This design was run with modified .lib files in place of the original ASAP7 PDK's. Gate delays, capacitances and power were changed (see the excerpt below), so these are not the results of the original ASAP7. The PDK's .lef, .gds and wire RC files are unchanged.

**config.mk**
```make
export PLATFORM = asap7
export DESIGN_NAME = maze_round_timer_flat
export DESIGN_NICKNAME = d
export VERILOG_FILES = /design/src/rtl/maze_game_pkg.sv /design/src/rtl/maze_round_timer_if.sv /design/src/rtl/maze_tick_prescaler.sv /design/src/rtl/maze_round_timer.sv /design/src/flat_wrapper.sv
export SDC_FILE = /design/constraint.sdc
export NUM_CORES = 1
export LEC_CHECK = 0
export BUFFER_PORTS_ARGS = -buffer_cell BUFx2_ASAP7_75t_R
export CAP_MARGIN = 40
export CORE_ASPECT_RATIO = 0.5
export CORE_MARGIN = 0.5
export CORE_UTILIZATION = 39
export CORNER = TC
export CTS_CLUSTER_SIZE = 24
export DETAILED_ROUTE_END_ITERATION = 8
export PLACE_DENSITY = 0.58
export SLEW_MARGIN = 10
export SYNTH_ARGS = -nofsm -noshare
export SYNTH_HDL_FRONTEND = slang
export SYNTH_SLANG_ARGS = --single-unit
export TC_NLDM_LIB_FILES = /design/modified/asap7sc7p5t_AO_RVT_TT_nldm_211120.lib /design/modified/asap7sc7p5t_INVBUF_RVT_TT_nldm_220122.lib /design/modified/asap7sc7p5t_OA_RVT_TT_nldm_211120.lib /design/modified/asap7sc7p5t_SIMPLE_RVT_TT_nldm_211120.lib /design/modified/asap7sc7p5t_SEQ_RVT_TT_nldm_220123.lib
```
**constraint.sdc**
```tcl
# times in ps, capacitances in fF
create_clock -name clock -period 410 [get_ports clock]
set_clock_uncertainty 5 [all_clocks]
set_input_delay 61.5 -clock clock [delete_from_list [all_inputs] [get_ports clock]]
set_output_delay 61.5 -clock clock [all_outputs]
set_load 2 [all_outputs]
```
**src/rtl/maze_game_pkg.sv**
```systemverilog
// Shared types for the maze game timer: state encoding,
// seconds width and BCD digit type.
package maze_game_pkg;

  typedef enum logic [1:0] {
    ST_IDLE    = 2'd0,
    ST_RUNNING = 2'd1,
    ST_EXPIRED = 2'd2
  } timer_state_t;

  localparam int SECONDS_W = 7;

  typedef logic [3:0] bcd_t;

endpackage

```
**src/rtl/maze_round_timer_if.sv**
```systemverilog
// Game-side bus for the round timer.
// Optional pause signal exists only with TIMER_PAUSE_EN.
interface maze_round_timer_if;
  import maze_game_pkg::*;

  logic                 start;
  logic [7:0]           mazes_complete;
`ifdef TIMER_PAUSE_EN
  logic                 pause;
`endif
  logic                 timer_end;
  logic                 running;
  logic [SECONDS_W-1:0] seconds_left;
  bcd_t                 seconds_tens;
  bcd_t                 seconds_ones;
  logic                 second_tick;

`ifdef TIMER_PAUSE_EN
  modport master (
    output start, mazes_complete, pause,
    input  timer_end, running, seconds_left,
    input  seconds_tens, seconds_ones, second_tick
  );
  modport slave (
    input  start, mazes_complete, pause,
    output timer_end, running, seconds_left,
    output seconds_tens, seconds_ones, second_tick
  );
`else
  modport master (
    output start, mazes_complete,
    input  timer_end, running, seconds_left,
    input  seconds_tens, seconds_ones, second_tick
  );
  modport slave (
    input  start, mazes_complete,
    output timer_end, running, seconds_left,
    output seconds_tens, seconds_ones, second_tick
  );
`endif

endinterface

```
**src/rtl/maze_tick_prescaler.sv**
```systemverilog
// One-second prescaler: counts enabled cycles and
// pulses o_wrap on the cycle it wraps from CLOCK_FREQ-1.
module maze_tick_prescaler #(
  parameter int CLOCK_FREQ = 50_000_000
) (
  input  logic clock,
  input  logic reset,
  input  logic i_en,
  input  logic i_clr,
  output logic o_wrap
);

  localparam int CW =
    (CLOCK_FREQ > 1) ? $clog2(CLOCK_FREQ) : 1;
  localparam logic [CW-1:0] TC = CW'(CLOCK_FREQ - 1);

  logic [CW-1:0] r_cnt;
  logic          w_at_tc;

  assign w_at_tc = (r_cnt == TC);
  assign o_wrap  = i_en && w_at_tc && !i_clr;

  always_ff @(posedge clock) begin
    if (!reset) begin
      r_cnt <= '0;
    end else if (i_clr) begin
      r_cnt <= '0;
    end else if (i_en) begin
      r_cnt <= w_at_tc ? '0 : r_cnt + 1'b1;
    end
  end

endmodule

```
**src/rtl/maze_round_timer.sv**
```systemverilog
// Per-round countdown timer with maze-completion bonus.
// Define TIMER_PAUSE_EN to add the pause input.
module maze_round_timer
  import maze_game_pkg::*;
#(
  parameter int CLOCK_FREQ    = 50_000_000,
  parameter int ROUND_SECONDS = 60,
  parameter int BONUS_SECONDS = 10,
  parameter int MAX_SECONDS   = 99
) (
  input  logic clock,
  input  logic reset,
  maze_round_timer_if.slave bus
);

  localparam logic [7:0] BONUS8 = 8'(BONUS_SECONDS);
  localparam logic [7:0] MAX8   = 8'(MAX_SECONDS);
  localparam logic [SECONDS_W-1:0] ROUND_S =
    SECONDS_W'(ROUND_SECONDS);
  localparam logic [SECONDS_W-1:0] MAX_S =
    SECONDS_W'(MAX_SECONDS);

  timer_state_t         r_state;
  timer_state_t         w_state_nx;
  logic [SECONDS_W-1:0] r_secs;
  logic [SECONDS_W-1:0] w_secs_nx;
  logic                 r_tick;
  logic                 w_tick_nx;
  logic [7:0]           r_mazes_prev;

  logic                 w_pause;
  logic                 w_bonus;
  logic                 w_en;
  logic                 w_wrap;
  logic [7:0]           w_sum;
  logic [SECONDS_W-1:0] w_sat;

`ifdef TIMER_PAUSE_EN
  assign w_pause = bus.pause;
`else
  assign w_pause = 1'b0;
`endif

  // Any change, including 255->0 wrap, is one bonus
  assign w_bonus = (bus.mazes_complete != r_mazes_prev);
  assign w_en    = (r_state == ST_RUNNING) && !w_pause;

  maze_tick_prescaler #(
    .CLOCK_FREQ(CLOCK_FREQ)
  ) u_presc (
    .clock  (clock),
    .reset  (reset),
    .i_en   (w_en),
    .i_clr  (bus.start),
    .o_wrap (w_wrap)
  );

  always_comb begin
    w_sum = {1'b0, r_secs} - {7'd0, w_wrap}
          + (w_bonus ? BONUS8 : 8'd0);
    w_sat = (w_sum > MAX8) ? MAX_S : w_sum[SECONDS_W-1:0];
  end

  always_comb begin
    w_state_nx = r_state;
    w_secs_nx  = r_secs;
    w_tick_nx  = 1'b0;
    if (bus.start) begin
      w_state_nx = ST_RUNNING;
      w_secs_nx  = ROUND_S;
    end else if (r_state == ST_RUNNING) begin
      w_tick_nx = w_wrap;
      w_secs_nx = w_sat;
      if (w_sat == '0) begin
        w_state_nx = ST_EXPIRED;
      end
    end
  end

  always_ff @(posedge clock) begin
    if (!reset) begin
      r_state <= ST_IDLE;
      r_secs  <= '0;
      r_tick  <= 1'b0;
    end else begin
      r_state <= w_state_nx;
      r_secs  <= w_secs_nx;
      r_tick  <= w_tick_nx;
    end
  end

  // Tracks input even in reset so no bonus fires afterwards
  always_ff @(posedge clock) begin
    r_mazes_prev <= bus.mazes_complete;
  end

  assign bus.timer_end    = (r_state == ST_EXPIRED);
  assign bus.running      = (r_state == ST_RUNNING);
  assign bus.seconds_left = r_secs;
  assign bus.second_tick  = r_tick;
  assign bus.seconds_tens = bcd_t'(r_secs / 7'd10);
  assign bus.seconds_ones = bcd_t'(r_secs % 7'd10);

endmodule

```
**src/flat_wrapper.sv**
```systemverilog
// flat-port wrapper written by rule: the top's interface ports become plain ports
module maze_round_timer_flat import maze_game_pkg::*;
#(
  parameter int CLOCK_FREQ    = 50_000_000,
  parameter int ROUND_SECONDS = 60,
  parameter int BONUS_SECONDS = 10,
  parameter int MAX_SECONDS   = 99
)
  (clock, reset, bus_start, bus_mazes_complete, bus_timer_end, bus_running, bus_seconds_left, bus_seconds_tens, bus_seconds_ones, bus_second_tick);
  maze_round_timer_if bus_i ();
  input  logic clock;
  input  logic reset;
  input wire logic [$bits(bus_i.start)-1:0] bus_start;
  input wire logic [$bits(bus_i.mazes_complete)-1:0] bus_mazes_complete;
  output wire logic [$bits(bus_i.timer_end)-1:0] bus_timer_end;
  output wire logic [$bits(bus_i.running)-1:0] bus_running;
  output wire logic [$bits(bus_i.seconds_left)-1:0] bus_seconds_left;
  output wire logic [$bits(bus_i.seconds_tens)-1:0] bus_seconds_tens;
  output wire logic [$bits(bus_i.seconds_ones)-1:0] bus_seconds_ones;
  output wire logic [$bits(bus_i.second_tick)-1:0] bus_second_tick;
  assign bus_i.start = bus_start;
  assign bus_i.mazes_complete = bus_mazes_complete;
  assign bus_timer_end = bus_i.timer_end;
  assign bus_running = bus_i.running;
  assign bus_seconds_left = bus_i.seconds_left;
  assign bus_seconds_tens = bus_i.seconds_tens;
  assign bus_seconds_ones = bus_i.seconds_ones;
  assign bus_second_tick = bus_i.second_tick;
  maze_round_timer #(.CLOCK_FREQ(CLOCK_FREQ), .ROUND_SECONDS(ROUND_SECONDS), .BONUS_SECONDS(BONUS_SECONDS), .MAX_SECONDS(MAX_SECONDS)) u_core (.clock(clock), .reset(reset), .bus(bus_i));
endmodule
```
**asap7_excerpts/config.mk**
```make
# Excerpt of asap7/config.mk
# A value set with ?= is a default, which the design's own settings replace.
export DONT_USE_CELLS          = *x1p*_ASAP7* *xp*_ASAP7*
export DONT_USE_CELLS          += SDF* ICG*
export PLACE_DENSITY ?= 0.60
export MIN_ROUTING_LAYER       ?= M2
export MIN_CLK_ROUTING_LAYER   ?= M4
export MAX_ROUTING_LAYER       ?= M7
```
**asap7_excerpts/tech.lef**
```lef
# Excerpt of asap7/lef/asap7_tech_1x_201209.lef
LAYER M2
  TYPE ROUTING ;
  DIRECTION HORIZONTAL ;
  WIDTH 0.018 ;
  PITCH 0.045 0.036 ;
END M2
LAYER M3
  TYPE ROUTING ;
  DIRECTION VERTICAL ;
  PITCH 0.036 ;
  WIDTH 0.018 ;
END M3
LAYER M4
  TYPE ROUTING ;
  DIRECTION HORIZONTAL ;
  PITCH 0.048 ;
  WIDTH 0.024 ;
END M4
LAYER M5
  TYPE ROUTING ;
  DIRECTION VERTICAL ;
  PITCH 0.048 ;
  WIDTH 0.024 ;
END M5
LAYER M6
  TYPE ROUTING ;
  DIRECTION HORIZONTAL ;
  PITCH 0.064 ;
  WIDTH 0.032 ;
END M6
LAYER M7
  TYPE ROUTING ;
  DIRECTION VERTICAL ;
  PITCH 0.064 ;
  WIDTH 0.032 ;
  TYPE ROUTING ;
  DIRECTION VERTICAL ;
END M7
# Excerpt of asap7/lef/asap7sc7p5t_28_R_1x_220121a.lef
SITE asap7sc7p5t
  CLASS CORE ;
  SIZE 0.054 BY 0.270 ;
END asap7sc7p5t
```
**asap7_excerpts/setRC.tcl**
```tcl
# Excerpt of asap7/setRC.tcl
# Resistance in kohm and capacitance in fF, per um of wire. Final timing uses extracted values instead.
set_layer_rc -layer M2 -resistance 4.62311E-02 -capacitance 1.84542E-01
set_layer_rc -layer M3 -resistance 3.63251E-02 -capacitance 1.53955E-01
set_layer_rc -layer M4 -resistance 2.03083E-02 -capacitance 1.89434E-01
set_layer_rc -layer M5 -resistance 1.93005E-02 -capacitance 1.71593E-01
set_layer_rc -layer M6 -resistance 1.18619E-02 -capacitance 1.76146E-01
set_layer_rc -layer M7 -resistance 1.25311E-02 -capacitance 1.47030E-01
set_wire_rc -signal -resistance 3.23151E-02 -capacitance 1.73323E-01
set_wire_rc -clock -resistance 5.13971E-02 -capacitance 1.44549E-01
```
**asap7_excerpts/modified/cells.lib**
```liberty
/* modified .lib: these are not the original PDK's values */
/* An excerpt, not the whole library; the values are the modified ones that the flow read. It holds,
   for a selection of cell families, the type with the most total area after synthesis of the first
   run. It also covers part of the worst setup path after layout of the first run. Delay tables are
   given for some arcs of that path, cut to the rows and columns near its slews and loads. Of an
   arc's conditions, only those that set its delay on the path are kept. The other tables are
   samples, cut to their first index points. Units and nominal conditions, the same in each file,
   are given once. Everything else is left out. */
/* /design/modified/asap7sc7p5t_AO_RVT_TT_nldm_211120.lib (modified) */
library (asap7sc7p5t_AO_RVT_TT_nldm_211120) {
  delay_model : table_lookup;
  capacitive_load_unit (1,ff);
  leakage_power_unit : "1pW";
  time_unit : "1ps";
  voltage_unit : "1V";
  input_threshold_pct_fall : 50;
  input_threshold_pct_rise : 50;
  nom_voltage : 0.7;
  output_threshold_pct_fall : 50;
  output_threshold_pct_rise : 50;
  slew_lower_threshold_pct_fall : 10;
  slew_lower_threshold_pct_rise : 10;
  slew_upper_threshold_pct_fall : 90;
  slew_upper_threshold_pct_rise : 90;
  lu_table_template (delay_template_7x7_x1) {
    variable_1 : input_net_transition;
    variable_2 : total_output_net_capacitance;
  }
  cell (AO21x1_ASAP7_75t_R) {
    area : 0.08748;
    leakage_power () {
      value : 105.56;
    }
    pin (Y) {
      direction : output;
      function : "(A1 * A2) + (B)";
      max_capacitance : 46.08;
    }
    pin (A1) {
      direction : input;
      capacitance : 0.644989;
      rise_capacitance : 0.644989;
      fall_capacitance : 0.635076;
    }
    pin (A2) {
      direction : input;
      capacitance : 0.661223;
      rise_capacitance : 0.661223;
      fall_capacitance : 0.660748;
    }
    pin (B) {
      direction : input;
      capacitance : 0.662055;
      rise_capacitance : 0.654832;
      fall_capacitance : 0.662055;
    }
  }
  cell (AOI21x1_ASAP7_75t_R) {
    area : 0.11664;
    pin (Y) {
      direction : output;
      function : "(!A1 * !B) + (!A2 * !B)";
      max_capacitance : 23.04;
      timing () {
        related_pin : "A2";
        timing_sense : negative_unate;
        timing_type : combinational;
        cell_rise (delay_template_7x7_x1) {
          index_1 ("5, 10");
          index_2 ("0.72, 1.44");
          values ( \
            "5.7419, 7.3262", \
            "6.50983, 8.11367" \
          );
        }
      }
    }
    pin (A1) {
      direction : input;
      capacitance : 1.29052;
      rise_capacitance : 1.27464;
      fall_capacitance : 1.29052;
    }
    pin (A2) {
      direction : input;
      capacitance : 1.11742;
      rise_capacitance : 1.11742;
      fall_capacitance : 1.11646;
    }
    pin (B) {
      direction : input;
      capacitance : 1.31587;
      rise_capacitance : 1.31587;
      fall_capacitance : 1.31358;
    }
  }
}
/* /design/modified/asap7sc7p5t_INVBUF_RVT_TT_nldm_220122.lib (modified) */
library (asap7sc7p5t_INVBUF_RVT_TT_nldm_211120) {
  lu_table_template (delay_template_7x7_x1) {
    variable_1 : input_net_transition;
    variable_2 : total_output_net_capacitance;
  }
  cell (BUFx2_ASAP7_75t_R) {
    area : 0.0729;
    leakage_power () {
      value : 83.2199;
    }
    pin (Y) {
      direction : output;
      function : "A";
      max_capacitance : 92.16;
      timing () {
        related_pin : "A";
        timing_sense : positive_unate;
        timing_type : combinational;
        cell_rise (delay_template_7x7_x1) {
          index_1 ("5, 10, 20");
          index_2 ("1.44, 2.88, 5.76");
          values ( \
            "14.5682, 17.4205, 22.5603", \
            "16.0975, 18.8898, 24.1238", \
            "18.8765, 21.6878, 26.8048" \
          );
        }
      }
    }
    pin (A) {
      direction : input;
      capacitance : 0.769362;
      rise_capacitance : 0.769362;
      fall_capacitance : 0.769291;
    }
  }
  cell (INVx1_ASAP7_75t_R) {
    area : 0.04374;
    leakage_power () {
      value : 27.1142;
    }
    pin (Y) {
      direction : output;
      function : "!A";
      max_capacitance : 46.08;
      timing () {
        related_pin : "A";
        timing_sense : negative_unate;
        timing_type : combinational;
        cell_rise (delay_template_7x7_x1) {
          index_1 ("5, 10");
          index_2 ("0.72, 1.44, 2.88");
          values ( \
            "5.31851, 7.57776, 11.9931", \
            "6.69851, 8.94424, 13.3309" \
          );
        }
      }
    }
    pin (A) {
      direction : input;
      capacitance : 0.855501;
      rise_capacitance : 0.855501;
      fall_capacitance : 0.855113;
    }
  }
}
/* /design/modified/asap7sc7p5t_OA_RVT_TT_nldm_211120.lib (modified) */
library (asap7sc7p5t_OA_RVT_TT_nldm_211120) {
  lu_table_template (delay_template_7x7_x1) {
    variable_1 : input_net_transition;
    variable_2 : total_output_net_capacitance;
  }
  cell (OA21x2_ASAP7_75t_R) {
    area : 0.10206;
    leakage_power () {
      value : 96.0239;
    }
    pin (Y) {
      direction : output;
      function : "(A1 * B) + (A2 * B)";
      max_capacitance : 92.16;
    }
    pin (A1) {
      direction : input;
      capacitance : 0.654527;
      rise_capacitance : 0.645631;
      fall_capacitance : 0.654527;
    }
    pin (A2) {
      direction : input;
      capacitance : 0.690171;
      rise_capacitance : 0.68903;
      fall_capacitance : 0.690171;
    }
    pin (B) {
      direction : input;
      capacitance : 0.675732;
      rise_capacitance : 0.675732;
      fall_capacitance : 0.666831;
    }
  }
  cell (OA31x2_ASAP7_75t_R) {
    area : 0.2187;
    pin (Y) {
      direction : output;
      function : "(A1 * B1) + (A2 * B1) + (A3 * B1)";
      max_capacitance : 92.16;
      timing () {
        related_pin : "A2";
        timing_sense : positive_unate;
        timing_type : combinational;
        cell_rise (delay_template_7x7_x1) {
          index_1 ("20, 40");
          index_2 ("1.44, 2.88");
          values ( \
            "15.2403, 17.2078", \
            "18.3179, 20.2811" \
          );
        }
      }
    }
    pin (A1) {
      direction : input;
      capacitance : 1.04047;
      rise_capacitance : 1.02136;
      fall_capacitance : 1.04047;
    }
    pin (A2) {
      direction : input;
      capacitance : 1.04585;
      rise_capacitance : 1.02866;
      fall_capacitance : 1.04585;
    }
    pin (A3) {
      direction : input;
      capacitance : 1.2551;
      rise_capacitance : 1.2551;
      fall_capacitance : 1.25336;
    }
    pin (B1) {
      direction : input;
      capacitance : 0.592124;
      rise_capacitance : 0.592124;
      fall_capacitance : 0.582978;
    }
  }
}
/* /design/modified/asap7sc7p5t_SIMPLE_RVT_TT_nldm_211120.lib (modified) */
library (asap7sc7p5t_SIMPLE_RVT_TT_nldm_211120) {
  lu_table_template (delay_template_7x7_x1) {
    variable_1 : input_net_transition;
    variable_2 : total_output_net_capacitance;
  }
  power_lut_template (power_template_7x7_x1) {
    variable_1 : input_transition_time;
    variable_2 : total_output_net_capacitance;
  }
  cell (AND3x1_ASAP7_75t_R) {
    area : 0.08748;
    leakage_power () {
      value : 93.7068;
    }
    pin (Y) {
      direction : output;
      function : "(A * B * C)";
      max_capacitance : 46.08;
      timing () {
        related_pin : "A";
        timing_sense : positive_unate;
        timing_type : combinational;
        cell_rise (delay_template_7x7_x1) {
          index_1 ("5, 10, 20");
          index_2 ("0.72, 1.44");
          values ( \
            "10.9516, 12.8428", \
            "11.5995, 13.5144", \
            "13.0326, 14.8924" \
          );
        }
      }
      internal_power () {
        related_pin : "C";
        rise_power (power_template_7x7_x1) {
          index_1 ("5, 10");
          index_2 ("0.72, 1.44");
          values ( \
            "0.0663434, 0.0692374", \
            "0.0641617, 0.0669231" \
          );
        }
      }
    }
    pin (A) {
      direction : input;
      capacitance : 0.725399;
      rise_capacitance : 0.724595;
      fall_capacitance : 0.725399;
    }
    pin (B) {
      direction : input;
      capacitance : 0.680208;
      rise_capacitance : 0.680208;
      fall_capacitance : 0.665554;
    }
    pin (C) {
      direction : input;
      capacitance : 0.679317;
      rise_capacitance : 0.679317;
      fall_capacitance : 0.663311;
    }
  }
  cell (FAx1_ASAP7_75t_R) {
    area : 0.20412;
    leakage_power () {
      value : 163.386;
    }
    pin (CON) {
      direction : output;
      function : "(!A * !B) + (!A * !CI) + (!B * !CI)";
      max_capacitance : 46.08;
      timing () {
        related_pin : "CI";
        timing_sense : negative_unate;
        timing_type : combinational;
        when : "(A * !B)";
        cell_fall (delay_template_7x7_x1) {
          index_1 ("10, 20");
          index_2 ("1.44, 2.88, 5.76");
          values ( \
            "12.0407, 17.0785, 27.068", \
            "13.9195, 19.0141, 28.9448" \
          );
        }
      }
    }
    pin (SN) {
      direction : output;
      function : "(A * B * !CI) + (A * !B * CI) + (!A * B * CI) + (!A * !B * !CI)";
      max_capacitance : 46.08;
    }
    pin (A) {
      direction : input;
      capacitance : 2.08273;
      rise_capacitance : 2.07855;
      fall_capacitance : 2.08273;
    }
    pin (B) {
      direction : input;
      capacitance : 2.27625;
      rise_capacitance : 2.27528;
      fall_capacitance : 2.27625;
    }
    pin (CI) {
      direction : input;
      capacitance : 1.70368;
      rise_capacitance : 1.70122;
      fall_capacitance : 1.70368;
    }
  }
  cell (NAND2x1_ASAP7_75t_R) {
    area : 0.08748;
    leakage_power () {
      value : 90.3231;
    }
    pin (Y) {
      direction : output;
      function : "(!A) + (!B)";
      max_capacitance : 46.08;
      timing () {
        related_pin : "B";
        timing_sense : negative_unate;
        timing_type : combinational;
        cell_rise (delay_template_7x7_x1) {
          index_1 ("10, 20");
          index_2 ("1.44, 2.88, 5.76");
          values ( \
            "9.48139, 13.7105, 22.0264", \
            "12.0815, 16.3091, 24.5883" \
          );
        }
      }
    }
    pin (A) {
      direction : input;
      capacitance : 1.01989;
      rise_capacitance : 1.01989;
      fall_capacitance : 0.98259;
    }
    pin (B) {
      direction : input;
      capacitance : 1.02004;
      rise_capacitance : 1.01851;
      fall_capacitance : 1.02004;
    }
  }
  cell (NOR3x1_ASAP7_75t_R) {
    area : 0.16038;
    leakage_power () {
      value : 68.3908;
    }
    pin (Y) {
      direction : output;
      function : "(!A * !B * !C)";
      max_capacitance : 46.08;
      timing () {
        related_pin : "A";
        timing_sense : negative_unate;
        timing_type : combinational;
        cell_rise (delay_template_7x7_x1) {
          index_1 ("5, 10, 20");
          index_2 ("0.72, 1.44, 2.88");
          values ( \
            "5.03984, 6.68311, 9.87509", \
            "5.78056, 7.46939, 10.6377", \
            "7.0988, 9.04096, 12.2228" \
          );
        }
      }
    }
    pin (A) {
      direction : input;
      capacitance : 1.84218;
      rise_capacitance : 1.84218;
      fall_capacitance : 1.83786;
    }
    pin (B) {
      direction : input;
      capacitance : 1.78949;
      rise_capacitance : 1.71776;
      fall_capacitance : 1.78949;
    }
    pin (C) {
      direction : input;
      capacitance : 1.72928;
      rise_capacitance : 1.64997;
      fall_capacitance : 1.72928;
    }
  }
  cell (OR3x1_ASAP7_75t_R) {
    area : 0.08748;
    leakage_power () {
      value : 56.3083;
    }
    pin (Y) {
      direction : output;
      function : "(A) + (B) + (C)";
      max_capacitance : 46.08;
    }
    pin (A) {
      direction : input;
      capacitance : 0.834028;
      rise_capacitance : 0.834028;
      fall_capacitance : 0.831071;
    }
    pin (B) {
      direction : input;
      capacitance : 0.779817;
      rise_capacitance : 0.763858;
      fall_capacitance : 0.779817;
    }
    pin (C) {
      direction : input;
      capacitance : 0.780221;
      rise_capacitance : 0.762772;
      fall_capacitance : 0.780221;
    }
  }
  cell (OR5x1_ASAP7_75t_R) {
    area : 0.11664;
    pin (Y) {
      direction : output;
      function : "(A) + (B) + (C) + (D) + (E)";
      max_capacitance : 46.08;
      timing () {
        related_pin : "A";
        timing_sense : positive_unate;
        timing_type : combinational;
        cell_rise (delay_template_7x7_x1) {
          index_1 ("10, 20, 40, 80");
          index_2 ("1.44, 2.88, 5.76");
          values ( \
            "17.1872, 21.9287, 31.111", \
            "19.8157, 24.5398, 33.6796", \
            "23.8821, 28.759, 37.9", \
            "29.338, 34.181, 43.4258" \
          );
        }
      }
    }
    pin (A) {
      direction : input;
      capacitance : 0.728492;
      rise_capacitance : 0.728492;
      fall_capacitance : 0.726569;
    }
    pin (B) {
      direction : input;
      capacitance : 0.66223;
      rise_capacitance : 0.646;
      fall_capacitance : 0.66223;
    }
    pin (C) {
      direction : input;
      capacitance : 0.659888;
      rise_capacitance : 0.643193;
      fall_capacitance : 0.659888;
    }
    pin (D) {
      direction : input;
      capacitance : 0.660777;
      rise_capacitance : 0.644428;
      fall_capacitance : 0.660777;
    }
    pin (E) {
      direction : input;
      capacitance : 0.713381;
      rise_capacitance : 0.695848;
      fall_capacitance : 0.713381;
    }
  }
  cell (XNOR2x2_ASAP7_75t_R) {
    area : 0.16038;
    leakage_power () {
      value : 156.114;
    }
    pin (Y) {
      direction : output;
      function : "(A * B) + (!A * !B)";
      max_capacitance : 92.16;
      timing () {
        related_pin : "A";
        timing_sense : negative_unate;
        timing_type : combinational;
        when : "!B";
        cell_fall (delay_template_7x7_x1) {
          index_1 ("5, 10, 20");
          index_2 ("1.44, 2.88");
          values ( \
            "31.3948, 34.7726", \
            "32.9528, 36.3296", \
            "35.8415, 39.2041" \
          );
        }
      }
      internal_power () {
        related_pin : "B";
        when : "!A";
        rise_power (power_template_7x7_x1) {
          index_1 ("5, 10, 20");
          index_2 ("1.44, 2.88");
          values ( \
            "0.435825, 0.442801", \
            "0.432301, 0.438988", \
            "0.427113, 0.433799" \
          );
        }
      }
    }
    pin (A) {
      direction : input;
      capacitance : 1.36172;
      rise_capacitance : 1.35575;
      fall_capacitance : 1.36172;
    }
    pin (B) {
      direction : input;
      capacitance : 1.31649;
      rise_capacitance : 1.31649;
      fall_capacitance : 1.17008;
    }
  }
}
/* /design/modified/asap7sc7p5t_SEQ_RVT_TT_nldm_220123.lib (modified) */
library (asap7sc7p5t_SEQ_RVT_TT_nldm_220123) {
  lu_table_template (delay_template_7x7) {
    variable_1 : input_net_transition;
    variable_2 : total_output_net_capacitance;
  }
  power_lut_template (passive_power_template_7x1) {
    variable_1 : input_transition_time;
  }
  cell (DFFHQNx1_ASAP7_75t_R) {
    area : 0.2916;
    leakage_power () {
      value : 128.653;
    }
    pin (QN) {
      direction : output;
      function : "IQN";
      max_capacitance : 46.08;
      timing () {
        related_pin : "CLK";
        timing_sense : non_unate;
        timing_type : rising_edge;
        cell_fall (delay_template_7x7) {
          index_1 ("20, 40");
          index_2 ("1.44, 2.88, 5.76");
          values ( \
            "44.5115, 51.1634, 61.1073", \
            "49.0151, 55.6657, 65.6112" \
          );
        }
      }
    }
    pin (CLK) {
      direction : input;
      capacitance : 0.626652;
      rise_capacitance : 0.626296;
      fall_capacitance : 0.626652;
      internal_power () {
        when : "(!D * !QN)";
        fall_power (passive_power_template_7x1) {
          index_1 ("5, 10, 20");
          values ( \
            "0.401686, 0.399284, 0.395154" \
          );
        }
      }
    }
    pin (D) {
      direction : input;
      capacitance : 0.737645;
      rise_capacitance : 0.737645;
      fall_capacitance : 0.733532;
    }
    ff (IQN,IQNN) {
      clocked_on : "CLK";
      next_state : "!D";
    }
  }
}
```
# results with the modified .lib
Word-level counts from Yosys, hierarchy flattened
Cells that the tools add are included.
W data, S select, Z words.
{ "word_totals": {"ff_bits": 44, "in_bits": 11, "out_inout_bits": 18} }
{ "op_classes": {"add_sub_neg": 3, "n_div": 2, "magnitude_cmp": 1, "eq_ne": 4, "mux": 8, "n_bitwise": 2, "reduce_logical": 10} }
{ "ops": {"columns": ["cell", "n"], "rows": [
  ["$add A26 B1 Y26 const B", 1],
  ["$eq A26 B26 Y1 const B", 1],
  ["$mux W26", 1],
  ["$mux W6", 2],
  ["$add A8 B8 Y8", 1],
  ["$gt A8 B7 Y1 const B", 1],
  ["$ne A8 B8 Y1", 1],
  ["$sub A7 B1 Y8", 1],
  ["$div A7 B4 Y7 const B", 1],
  ["$logic_not A7 Y1", 1],
  ["$mod A7 B4 Y7 const B", 1],
  ["$mux W7", 1],
  ["$mux W4", 1],
  ["$reduce_and A2 Y1", 2],
  ["$reduce_bool A2 Y1", 2],
  ["$mux W1", 3],
  ["$reduce_or A3 Y1", 1],
  ["$eq A2 B1 Y1 const B", 1],
  ["$eq A2 B2 Y1 const B", 1],
  ["$logic_and A1 B1 Y1", 2],
  ["$not A1 Y1", 2],
  ["$reduce_or A2 Y1", 1],
  ["$logic_not A1 Y1", 1]
]} }

Depth between registers and ports, before layout
Gate-level depths: netlist of the first run.
{ "depth": {"ltp_word": 11, "mapped_depth": 15, "mapped_depth_nobuf": 15} }

Cells and area by module
A second synthesis of the first run with hierarchy kept.
{ "unflattened": {"cells_unflattened": 348, "area_unflattened_um2": 44.338} }
{ "by_module_without_submodules": {"columns": ["mod", "instances", "cells_per_inst", "area_each_um2", "seq_area_each_um2"], "rows": [
  ["maze_round_timer", 1, 197, 24.174, 5.249],
  ["maze_tick_prescaler", 1, 151, 20.164, 7.582]
]} }

Least setup slack after synthesis of the first run
Ideal clock, no wire load.
{ "synth_path": {"path_type": "flip-flop to flip-flop", "start": "reg u_core.u_presc.r_cnt[4]", "end": "reg u_core.r_secs[2] (netlist: u_core.bus.seconds_left[2])", "setup_ps": 16.0, "arrival_ps": 414.0, "required_ps": 389.0, "slack_ps": -25.0, "path_stages_with_launch": 14, "cell_sequence": "DFFHQNx1 > OR4x1 > OR4x1 > OR5x1 > OR4x1 > AND2x2 > FAx1 > XNOR2x2 > XNOR2x2 > AO21x1 > AO21x1 > AND2x2 > OR5x1 > AOI21x1"} }
{ "synth_via": {"elab_chain_cells": 9} }
{ "synth_lines": {"columns": ["item", "line", "text"], "rows": [
  ["start: declaration", "maze_tick_prescaler.sv:17", "logic [CW-1:0] r_cnt;"],
  ["start signal: assignment", "maze_tick_prescaler.sv:29", "r_cnt <= w_at_tc ? '0 : r_cnt + 1'b1;"],
  ["$eq A26 B26 Y1 (*)", "maze_tick_prescaler.sv:20", "assign w_at_tc = (r_cnt == TC);"],
  ["$logic_and A1 B1 Y1 (*) (2 in series)", "maze_tick_prescaler.sv:21", "assign o_wrap = i_en && w_at_tc && !i_clr;"],
  ["$sub A7 B1 Y8 (*)", "maze_round_timer.sv:59", "w_sum = {1'b0, r_secs} - {7'd0, w_wrap}"],
  ["$add A8 B8 Y8 (*)", "maze_round_timer.sv:60", "+ (w_bonus ? BONUS8 : 8'd0);"],
  ["$gt A8 B7 Y1", "maze_round_timer.sv:61", "w_sat = (w_sum > MAX8) ? MAX_S : w_sum[SECONDS_W-1:0];"],
  ["$mux W7 (*)", "maze_round_timer.sv:61", null],
  ["$mux W6 (*)", "maze_round_timer.sv:71", "end else if (r_state == ST_RUNNING) begin"],
  ["$mux W6 (*)", "maze_round_timer.sv:68", "if (bus.start) begin"],
  ["end signal: assignment", "maze_round_timer.sv:87", "r_secs <= w_secs_nx;"],
  ["end: declaration", "maze_round_timer.sv:25", "logic [SECONDS_W-1:0] r_secs;"]
]} }
Mark *: on every way between the ends. The rest lies on a longest branch, timed or not. The select of a mux whose other input is x is not followed.
A chain may end at the register's enable or synchronous reset.

Final worst setup path of the first run
{ "layout_path": {"start": "reg u_core.u_presc.r_cnt[5]", "end": "reg u_core.r_state[0]"} }
{ "layout_via": {"elab_chain_cells": 10} }
{ "layout_lines": {"columns": ["item", "line", "text"], "rows": [
  ["$eq A26 B26 Y1 (*)", "maze_tick_prescaler.sv:20", null],
  ["$logic_and A1 B1 Y1 (*) (2 in series)", "maze_tick_prescaler.sv:21", null],
  ["$sub A7 B1 Y8 (*)", "maze_round_timer.sv:59", null],
  ["$add A8 B8 Y8 (*)", "maze_round_timer.sv:60", null],
  ["$gt A8 B7 Y1", "maze_round_timer.sv:61", null],
  ["$mux W7 (*)", "maze_round_timer.sv:61", null],
  ["$logic_not A7 Y1 (*)", "maze_round_timer.sv:74", "if (w_sat == '0) begin"],
  ["$reduce_bool A2 Y1 (no source line) (*)", null, null],
  ["$reduce_and A2 Y1 (no source line) (*)", null, null],
  ["end signal: assignment", "maze_round_timer.sv:86", "r_state <= w_state_nx;"],
  ["end: declaration", "maze_round_timer.sv:23", "timer_state_t r_state;"]
]} }
Mark *: on every way between the ends. The rest lies on a longest branch, timed or not.

The excerpt's cells in the synthesized netlist of the first run
{ "synth_cells_by_type": {"columns": ["cell_type", "n", "total_area_um2"], "rows": [
  ["DFFHQNx1", 44, 12.830],
  ["XNOR2x2", 21, 3.368],
  ["AND3x1", 25, 2.187],
  ["NAND2x1", 24, 2.100],
  ["OR3x1", 21, 1.837],
  ["OA21x2", 13, 1.327],
  ["AO21x1", 15, 1.312],
  ["OR5x1", 10, 1.166],
  ["INVx1", 26, 1.137],
  ["OA31x2", 5, 1.094],
  ["BUFx2", 9, 0.656],
  ["AOI21x1", 5, 0.583],
  ["NOR3x1", 3, 0.481],
  ["FAx1", 2, 0.408],
  ["other types (16)", 90, 10.148],
  ["all cells", 313, 40.634]
]} }

Slew, load and delay along the final worst setup path of the first run
Extracted parasitics: loads include the wires, and delays are computed at the effective capacitance, not at the whole load.
{ "layout_path_start": {"path_type": "flip-flop to flip-flop", "launch_clock_arrival_ps": 52.2} }
{ "layout_path_arcs": {"columns": ["cell_type", "pins", "edges", "input_wire_delay_ps", "input_transition_ps", "fanout", "load_fF", "cell_delay_ps"], "rows": [
  ["DFFHQNx1", "CLK->QN", "rise->fall", 0.0, 26.6, 2, 1.94, 48.2],
  ["OR4x1", "D->Y", "fall->fall", 0.2, 23.4, 1, 0.90, 32.9],
  ["OR4x2", "C->Y", "fall->fall", 0.1, 12.2, 2, 1.88, 38.1],
  ["OR5x1", "A->Y", "fall->fall", 0.1, 15.1, 2, 2.01, 36.7],
  ["OR4x1", "D->Y", "fall->fall", 0.2, 21.1, 4, 3.48, 41.9],
  ["AO21x1", "A1->Y", "fall->fall", 0.5, 27.3, 1, 1.40, 16.4],
  ["AOI21x1", "A2->Y", "fall->rise", 0.1, 8.5, 1, 1.00, 6.9],
  ["AO21x1", "A2->Y", "rise->rise", 0.1, 9.4, 1, 1.74, 12.7],
  ["FAx1", "CI->CON", "rise->fall", 0.1, 11.8, 3, 3.06, 18.0],
  ["XOR2x2", "B->Y", "fall->rise", 0.1, 36.6, 2, 2.21, 41.5],
  ["XNOR2x2", "A->Y", "rise->fall", 0.1, 16.3, 1, 1.05, 33.9],
  ["NAND2x1", "B->Y", "fall->rise", 0.0, 10.9, 2, 1.79, 10.7],
  ["OR5x1", "A->Y", "rise->rise", 0.1, 23.1, 2, 2.93, 25.3],
  ["OA31x2", "A2->Y", "rise->rise", 0.2, 24.8, 1, 0.71, 15.0],
  ["OA21x2", "A1->Y", "rise->rise", 0.1, 5.4, 1, 0.79, 9.7]
]} }
{ "layout_capture": {"arrival_ps": 442.2, "required_ps": 448.4, "slack_ps": 6.2} }

# results with the modified .lib
==> results of run 1 <==
## worst paths after layout
path                                        start                                    to  slack, ps  cells after the start
max          u_core.u_presc.r_cnt[5]$_SDFFE_PP0P_        u_core.r_state[0]$_SDFFE_PN0P_          6                     14
min                         bus_mazes_complete[2]        u_core.r_mazes_prev[2]$_DFF_P_         10                      1
max reg2reg  u_core.u_presc.r_cnt[5]$_SDFFE_PP0P_        u_core.r_state[0]$_SDFFE_PN0P_          6                     14
min reg2reg  u_core.u_presc.r_cnt[1]$_SDFFE_PP0P_  u_core.u_presc.r_cnt[1]$_SDFFE_PP0P_         39                      2
## registers in the layout, summed over array words and instances (netlist names)
| register | flops |
|---|---|
| u_core.u_presc.r_cnt | 26 |
| u_core.bus.second_tick | 1 |
| u_core.r_mazes_prev | 8 |
| u_core.r_state | 2 |
| u_core.bus.seconds_left | 7 |
## metrics by stage
step / area [um^2] / instances / setup slack (ps) / setup TNS [ps]
floorplan: 40.6 / 313 / -13.8 / -34.0
global placement: 45.3 / 403 / 8.46 / 0
detailed placement: 45.3 / 403 / 2.52 / 0
CTS: 46.2 / 412 / 1.14 / 0
global route: 46.4 / 414 / -2.09 / -2.09
finish: 46.4 / 414 / 6.24 / 0
## final cells by class
type | instances | area [um^2]
repair buffers | 50 | 4.02
well taps | 52 | 1.52
flip-flops and latches | 44 | 12.8
fillers | 525 | 54.5
inverters | 26 | 1.14
clock buffers | 7 | 0.758
multi-input cells | 234 | 26.0
clock inverters | 1 | 0.0875
## power by group
group | switching [W] | total [W] | internal, W
registers | 0.00000674 | 0.0000966 | 0.0000898
clock network | 0.0000529 | 0.0000900 | 0.0000371
logic | 0.0000415 | 0.0000801 | 0.0000386
total | 0.000101 | 0.000267 | 0.000166
## cell usage after synthesis, types with 3 or more instances
cell	count	area, um^2
AO221x1	3	0.437
NAND2x1	24	2.10
AO21x1	15	1.31
OR2x2	13	1.14
AOI21x1	5	0.583
AO32x1	3	0.350
NOR3x1	3	0.481
AND2x2	22	1.92
BUFx2	9	0.656
OR5x1	10	1.17
XOR2x2	16	2.57
OA31x2	5	1.09
XNOR2x2	21	3.37
INVx1	26	1.14
OR3x1	21	1.84
AND3x1	25	2.19
OA21x2	13	1.33
NOR2x1	4	0.350
OR4x1	9	0.919
AND4x1	5	0.510
OAI21x1	6	0.700
DFFHQNx1	44	12.8
## layout by cell type, fill, tap and decap left out, types with 3 or more instances in the layout
| cell type | count |
|---|---|
| AND2x2 | 22 |
| AND3x1 | 25 |
| AND4x1 | 5 |
| AO21x1 | 15 |
| AO221x1 | 3 |
| AO32x1 | 3 |
| AOI21x1 | 5 |
| BUFx2 | 29 |
| BUFx3 | 21 |
| BUFx4 | 5 |
| DFFHQNx1 | 44 |
| INVx1 | 26 |
| NAND2x1 | 24 |
| NOR2x1 | 4 |
| NOR3x1 | 3 |
| OA21x2 | 13 |
| OA31x2 | 5 |
| OAI21x1 | 6 |
| OR2x2 | 13 |
| OR3x1 | 21 |
| OR4x1 | 8 |
| OR5x1 | 10 |
| XNOR2x2 | 21 |
| XOR2x2 | 16 |
## repair_timing
action                                  CTS  global route
endpoints found under the setup margin    2             3
cloned                                    0             0
setup buffers                             1             2
pin swaps                                 0             6
hold buffers                              0             0
## cells by family after synthesis
| kind of cell | count (synthesis) | share of synthesized area |
|---|---|---|
| compound gates | 54 | 0.155 |
| flops | 44 | 0.316 |
| buf+inv | 35 | 0.0441 |
| xor+xnor | 38 | 0.150 |
| fa+ha+maj | 3 | 0.0133 |
| simple gates | 139 | 0.321 |
## per-layer routing
metal	part of all wire	routed length [um]	vias up
M2	0.43	325	1580
M1	-	-	1184
M4	0.063	47	23
M6	0	0	0
M7	0	0	-
M5	0.024	18	0
M3	0.48	359	112
==> impl_metrics.py, run 1 <==
metrics = {
    "run_status": {
        "status": "completed",
    },
    "clocking": {
        "cts_resized": 0,
        "clk_pin_slew_ps": 27,
        "cts_tree": "built",
        "clkSinkCount": 44,
        "htree_levels": 2,
        "clock_tree.buffer_depth": 2,
        "worstSkewPairLatency_ps": 52,
        "numCtsBuffers": 5,
        "cts_root_buf": "BUFx4",
    },
    "global_route": {
        "use_m4": 0.0205,
        "grt_busiest_layer": "M2",
        "grt_overflow": 0,
        "grt_pass1_vias": 2763,
        "use_m2": 0.174,
        "grt_usage": 0.0749,
        "grt_start_max_net_pins": 19,
        "grt_pass1_wl_um": 1240,
        "global_route.usage.m3": 0.148,
    },
    "floorplan": {
        "die_w_um": 15.4,
        "die-area_um2": 127,
        "rows": 26,
        "dieHeight_um": 8.22,
        "start_util": 0.403,
        "num_io_pins": 29,
        "core_um2": 101,
    },
    "final_layout": {
        "layout-drive-gt1-share": 0.423,
        "num_antenna_cells": 0,
        "fin_nets": 374,
        "final_core_util": 0.460,
        "area_growth_pct": 14.1,
    },
    "sta": {
        "hold_viol_final": 0,
        "slew_violations": 0,
        "timing.fmax_mhz": 2480,
        "period_share": 0.985,
        "tightest_slew_ps": 131,
        "fin_hold_ws_ps": 10.2,
        "rsz0062_at_grt": "true",
        "setup_viol_count_final": 0,
        "slew_headroom": 0.590,
        "fin_crit_ps": 404,
    },
    "worst_setup_path": {
        "cp_cell_sequence": "OR4x1 -> OR4x2 -> OR5x1 -> OR4x1 -> AO21x1 -> AOI21x1 -> AO21x1 -> FAx1 -> XOR2x2 -> XNOR2x2 -> NAND2x1 -> OR5x1 -> OA31x2 -> OA21x2",
        "cp.buffers_inverters": 0,
        "cpPeakStageDelay_ps": 48,
        "cp.arrival_ps": 442,
        "cp_slowest_cell": "DFFHQNx1",
        "cp_max_fo": 4,
        "crit_family": "simple AND/OR/NAND/NOR gates",
        "critical_path_class": "flop to flop",
        "cp-end-kind": "flop",
        "critPathRequiredTime_ps": 448,
        "critPathLaunchType": "flop",
    },
    "logic_synthesis": {
        "synthDistinctLibCells": 30,
        "async_flop_share": 0,
        "synth_seq_area_share": 0.316,
        "syn_avg_cell_area_um2": 0.130,
        "synth_area_um2": 40.6,
        "ys_ff_latch": 44,
        "syn_nets": 326,
        "yosys_warnings": 1,
        "netlist_instances": 313,
        "synth_ff_type": "DFFHQNx1",
    },
    "placed_design": {
        "port_buffers": 28,
        "hpwlAfterDp_um": 560,
        "place.gp.congestion": 0.548,
    },
    "run": {
        "max_cap_violations": 0,
    },
    "routing": {
        "drtAntennaViolNets": 0,
        "viasPerCell": 7.00,
        "totalWireLength_um": 751,
        "drc": 0,
        "firstDrtPassIters": 3,
        "drt_iter0_drc": 81,
        "vias": 2899,
        "wire_per_inst_um": 1.81,
    },
    "pwr": {
        "p_leak_nw": 28.1,
        "max-vdd-ir-drop_mv": 1.59,
        "power_density_mw_per_mm2": 5750,
        "total_power_w": 0.000267,
    },
    "min_path": {
        "hp-class": "primary input to flop",
    },
}
Note: power is estimated with default switching activity, not from simulation.
==> run 2: changes to the inputs <==
--- a/config.mk
+++ b/config.mk
@@ -9,11 +9,13 @@
 export CAP_MARGIN = 40
 export CORE_ASPECT_RATIO = 0.5
 export CORE_MARGIN = 0.5
-export CORE_UTILIZATION = 39
+export CORE_UTILIZATION = 50
 export CORNER = TC
 export CTS_CLUSTER_SIZE = 24
 export DETAILED_ROUTE_END_ITERATION = 8
-export PLACE_DENSITY = 0.58
+export GPL_TIMING_DRIVEN = 0
+export PLACE_DENSITY = 0.71
+export RECOVER_POWER = 50
 export SLEW_MARGIN = 10
 export SYNTH_ARGS = -nofsm -noshare
 export SYNTH_HDL_FRONTEND = slang
# results with the modified .lib
==> run 2 against run 1 <==
Compared with the run above: the flow now finishes with violations (negative setup slack); sequential share of layout area grew 0.35 points; register-to-register slack lost 7 ps; global-route usage grew 2.0 points; critical path depth shrank 1; die area shrank 20%; count of clock-buffer cells in the layout shrank 1; design area shrank 1.3%.
==> impl_metrics.py, run 2 (same netlist as run 1, synthesis figures left out) <==
metrics = {
    "placed_design": {
        "placed_cell_area_um2": 44.0,
        "port_buffers": 28,
        "place.gp.congestion": 0.542,
        "post-place-ws_ps": -36.8,
        "dp_cells": 387,
        "hpwlAfterDp_um": 546,
    },
    "final_layout": {
        "final_cell_mix": "DFFHQNx1 (44), BUFx2 (37), INVx1 (26), AND3x1 (25), NAND2x1 (24)",
        "largest_reg_flops": 26,
        "fin_area_um2": 45.8,
        "area_growth_pct": 12.7,
        "layout-drive-gt1-share": 0.418,
        "stdcell_count": 405,
        "num_antenna_cells": 0,
        "fin_nets": 372,
        "final_common_cell": "DFFHQNx1",
        "regMostFlops": "u_core.u_presc.r_cnt",
    },
    "clocking": {
        "numCtsBuffers": 5,
        "htree_levels": 2,
        "clkSinkCount": 44,
        "cts_root_buf": "BUFx4",
        "clock_tree.buffer_depth": 2,
        "cts_resized": 0,
        "worstSkewPairLatency_ps": 53,
        "clk_pin_slew_ps": 26,
        "cts_tree": "built",
    },
    "routing": {
        "drt_iter0_drc": 39,
        "firstDrtPassIters": 4,
        "top_layer": "M5",
        "wl_m4_um": 47,
        "routedLengthm2_um": 300,
        "drtAntennaViolNets": 0,
        "wire_per_inst_um": 1.84,
        "totalWireLength_um": 745,
        "dr_wl_m3_um": 382,
        "drc": 0,
        "vias": 2924,
        "viasPerCell": 7.22,
    },
    "worst_setup_path": {
        "cp.arrival_ps": 449,
        "critPathRequiredTime_ps": 449,
        "critical_path_class": "flop to flop",
        "cp_max_fo": 4,
        "cp-end-kind": "flop",
        "critPathLaunchType": "flop",
    },
    "sta": {
        "hold_viol_final": 0,
        "rsz0062_at_grt": "true",
        "worst_slack_ps": -0.328,
        "timing.fmax_mhz": 2440,
        "slew_headroom": 0.718,
        "fin_crit_ps": 410,
        "period_share": 1.00,
        "setup_viol_count_final": 1,
        "fin_setup_tns_ps": -0.328,
        "slew_violations": 0,
        "tightest_slew_ps": 90.4,
    },
    "pwr": {
        "power_density_mw_per_mm2": 5810,
        "p_leak_nw": 27.5,
        "max-vdd-ir-drop_mv": 2.54,
        "switching_share": 0.381,
        "clock_power_share": 0.337,
        "p_comb_frac": 0.306,
        "p_switching_w": 0.000101,
        "p_int_w": 0.000165,
        "power.share.sequential": 0.357,
    },
    "global_route": {
        "grt_overflow": 0,
        "grt_pass1_wl_um": 1240,
        "grt_usage": 0.0954,
        "grt_pass1_vias": 2833,
        "grt_start_max_net_pins": 14,
    },
    "min_path": {
        "hp-class": "primary input to flop",
    },
    "floorplan": {
        "die-area_um2": 101,
        "start_util": 0.516,
        "die_w_um": 13.7,
        "num_io_pins": 29,
        "rows": 23,
        "dieHeight_um": 7.38,
        "core_um2": 78.8,
    },
    "run_status": {
        "violations": "negative setup slack",
        "status": "complete, but fails checks",
    },
    "run": {
        "max_cap_violations": 0,
    },
}
## run 2: power by group through the flow
stage          combinational, W  sequential, W  clock [W]
6_report              0.0000815      0.0000949  0.0000897
5_1_grt               0.0000844      0.0000951  0.0000940
4_1_cts               0.0000809      0.0000949  0.0000910
3_5_place_dp          0.0000789      0.0000986          0
3_3_place_gp          0.0000780      0.0000986          0
2_1_floorplan         0.0000629      0.0000980          0
## run 2: metrics by stage
step / utilization / hold WS [ps] / power [W]
after floorplan: - / 38.5 / 0.000161
after CTS: 0.579 / 9.97 / 0.000267
after detailed placement: 0.559 / 39.8 / 0.000178
after global routing: 0.581 / 7.20 / 0.000274
after global placement: 0.559 / 39.5 / 0.000177
final: 0.581 / 10.3 / 0.000266
## run 2: timing repair
action | CTS | global route
endpoints found under the setup margin | 8 | 6
hold buffers | 0 | 0
pin swaps | 15 | 7
setup buffers | 9 | 2
## run 2: per-layer routing
metal | up-vias | GRT usage
M1 | 1178 | -
M2 | 1607 | 0.207
M3 | 118 | 0.207
M4 | 21 | 0.0281
M5 | 0 | 0.0191
M6 | 0 | 0
M7 | - | 0
## run 2: path summary, 6_finish.rpt
kind / start / end / slack (ps) / cells past startpoint
hold / removal: bus_mazes_complete[0] / u_core.r_mazes_prev[0]$_DFF_P_ / 10 / 1
hold reg to reg: u_core.u_presc.r_cnt[1]$_SDFFE_PP0P_ / u_core.u_presc.r_cnt[1]$_SDFFE_PP0P_ / 39 / 2
setup / recovery: u_core.u_presc.r_cnt[4]$_SDFFE_PP0P_ / u_core.bus.seconds_left[2]$_SDFFE_PN0P_ / -0.3 / 13
setup reg to reg: u_core.u_presc.r_cnt[4]$_SDFFE_PP0P_ / u_core.bus.seconds_left[2]$_SDFFE_PN0P_ / -0.3 / 13
## run 2: layout make-up
cell class                      instances  area (um^2)
Buffer                                  9        0.656
Clock buffer                            6        0.714
Clock inverter                          1       0.0875
Fill cell                             411         33.0
Inverter                               26         1.14
Multi-Input combinational cell        234         26.0
Sequential cell                        44         12.8
Tap cell                               46         1.34
Timing Repair Buffer                   39         3.00
## run 2: critical path, stage by stage (launching register included)
cell	delay [ps]
DFFHQNx1	49
OR4x1	32
OR4x2	40
OR5x1	39
OR4x1	43
AND2x2	15
FAx1	21
XNOR2x2	39
XNOR2x2	28
AO21x1	14
AO21x1	14
AND2x2	13
OR5x1	40
AOI21x1	8
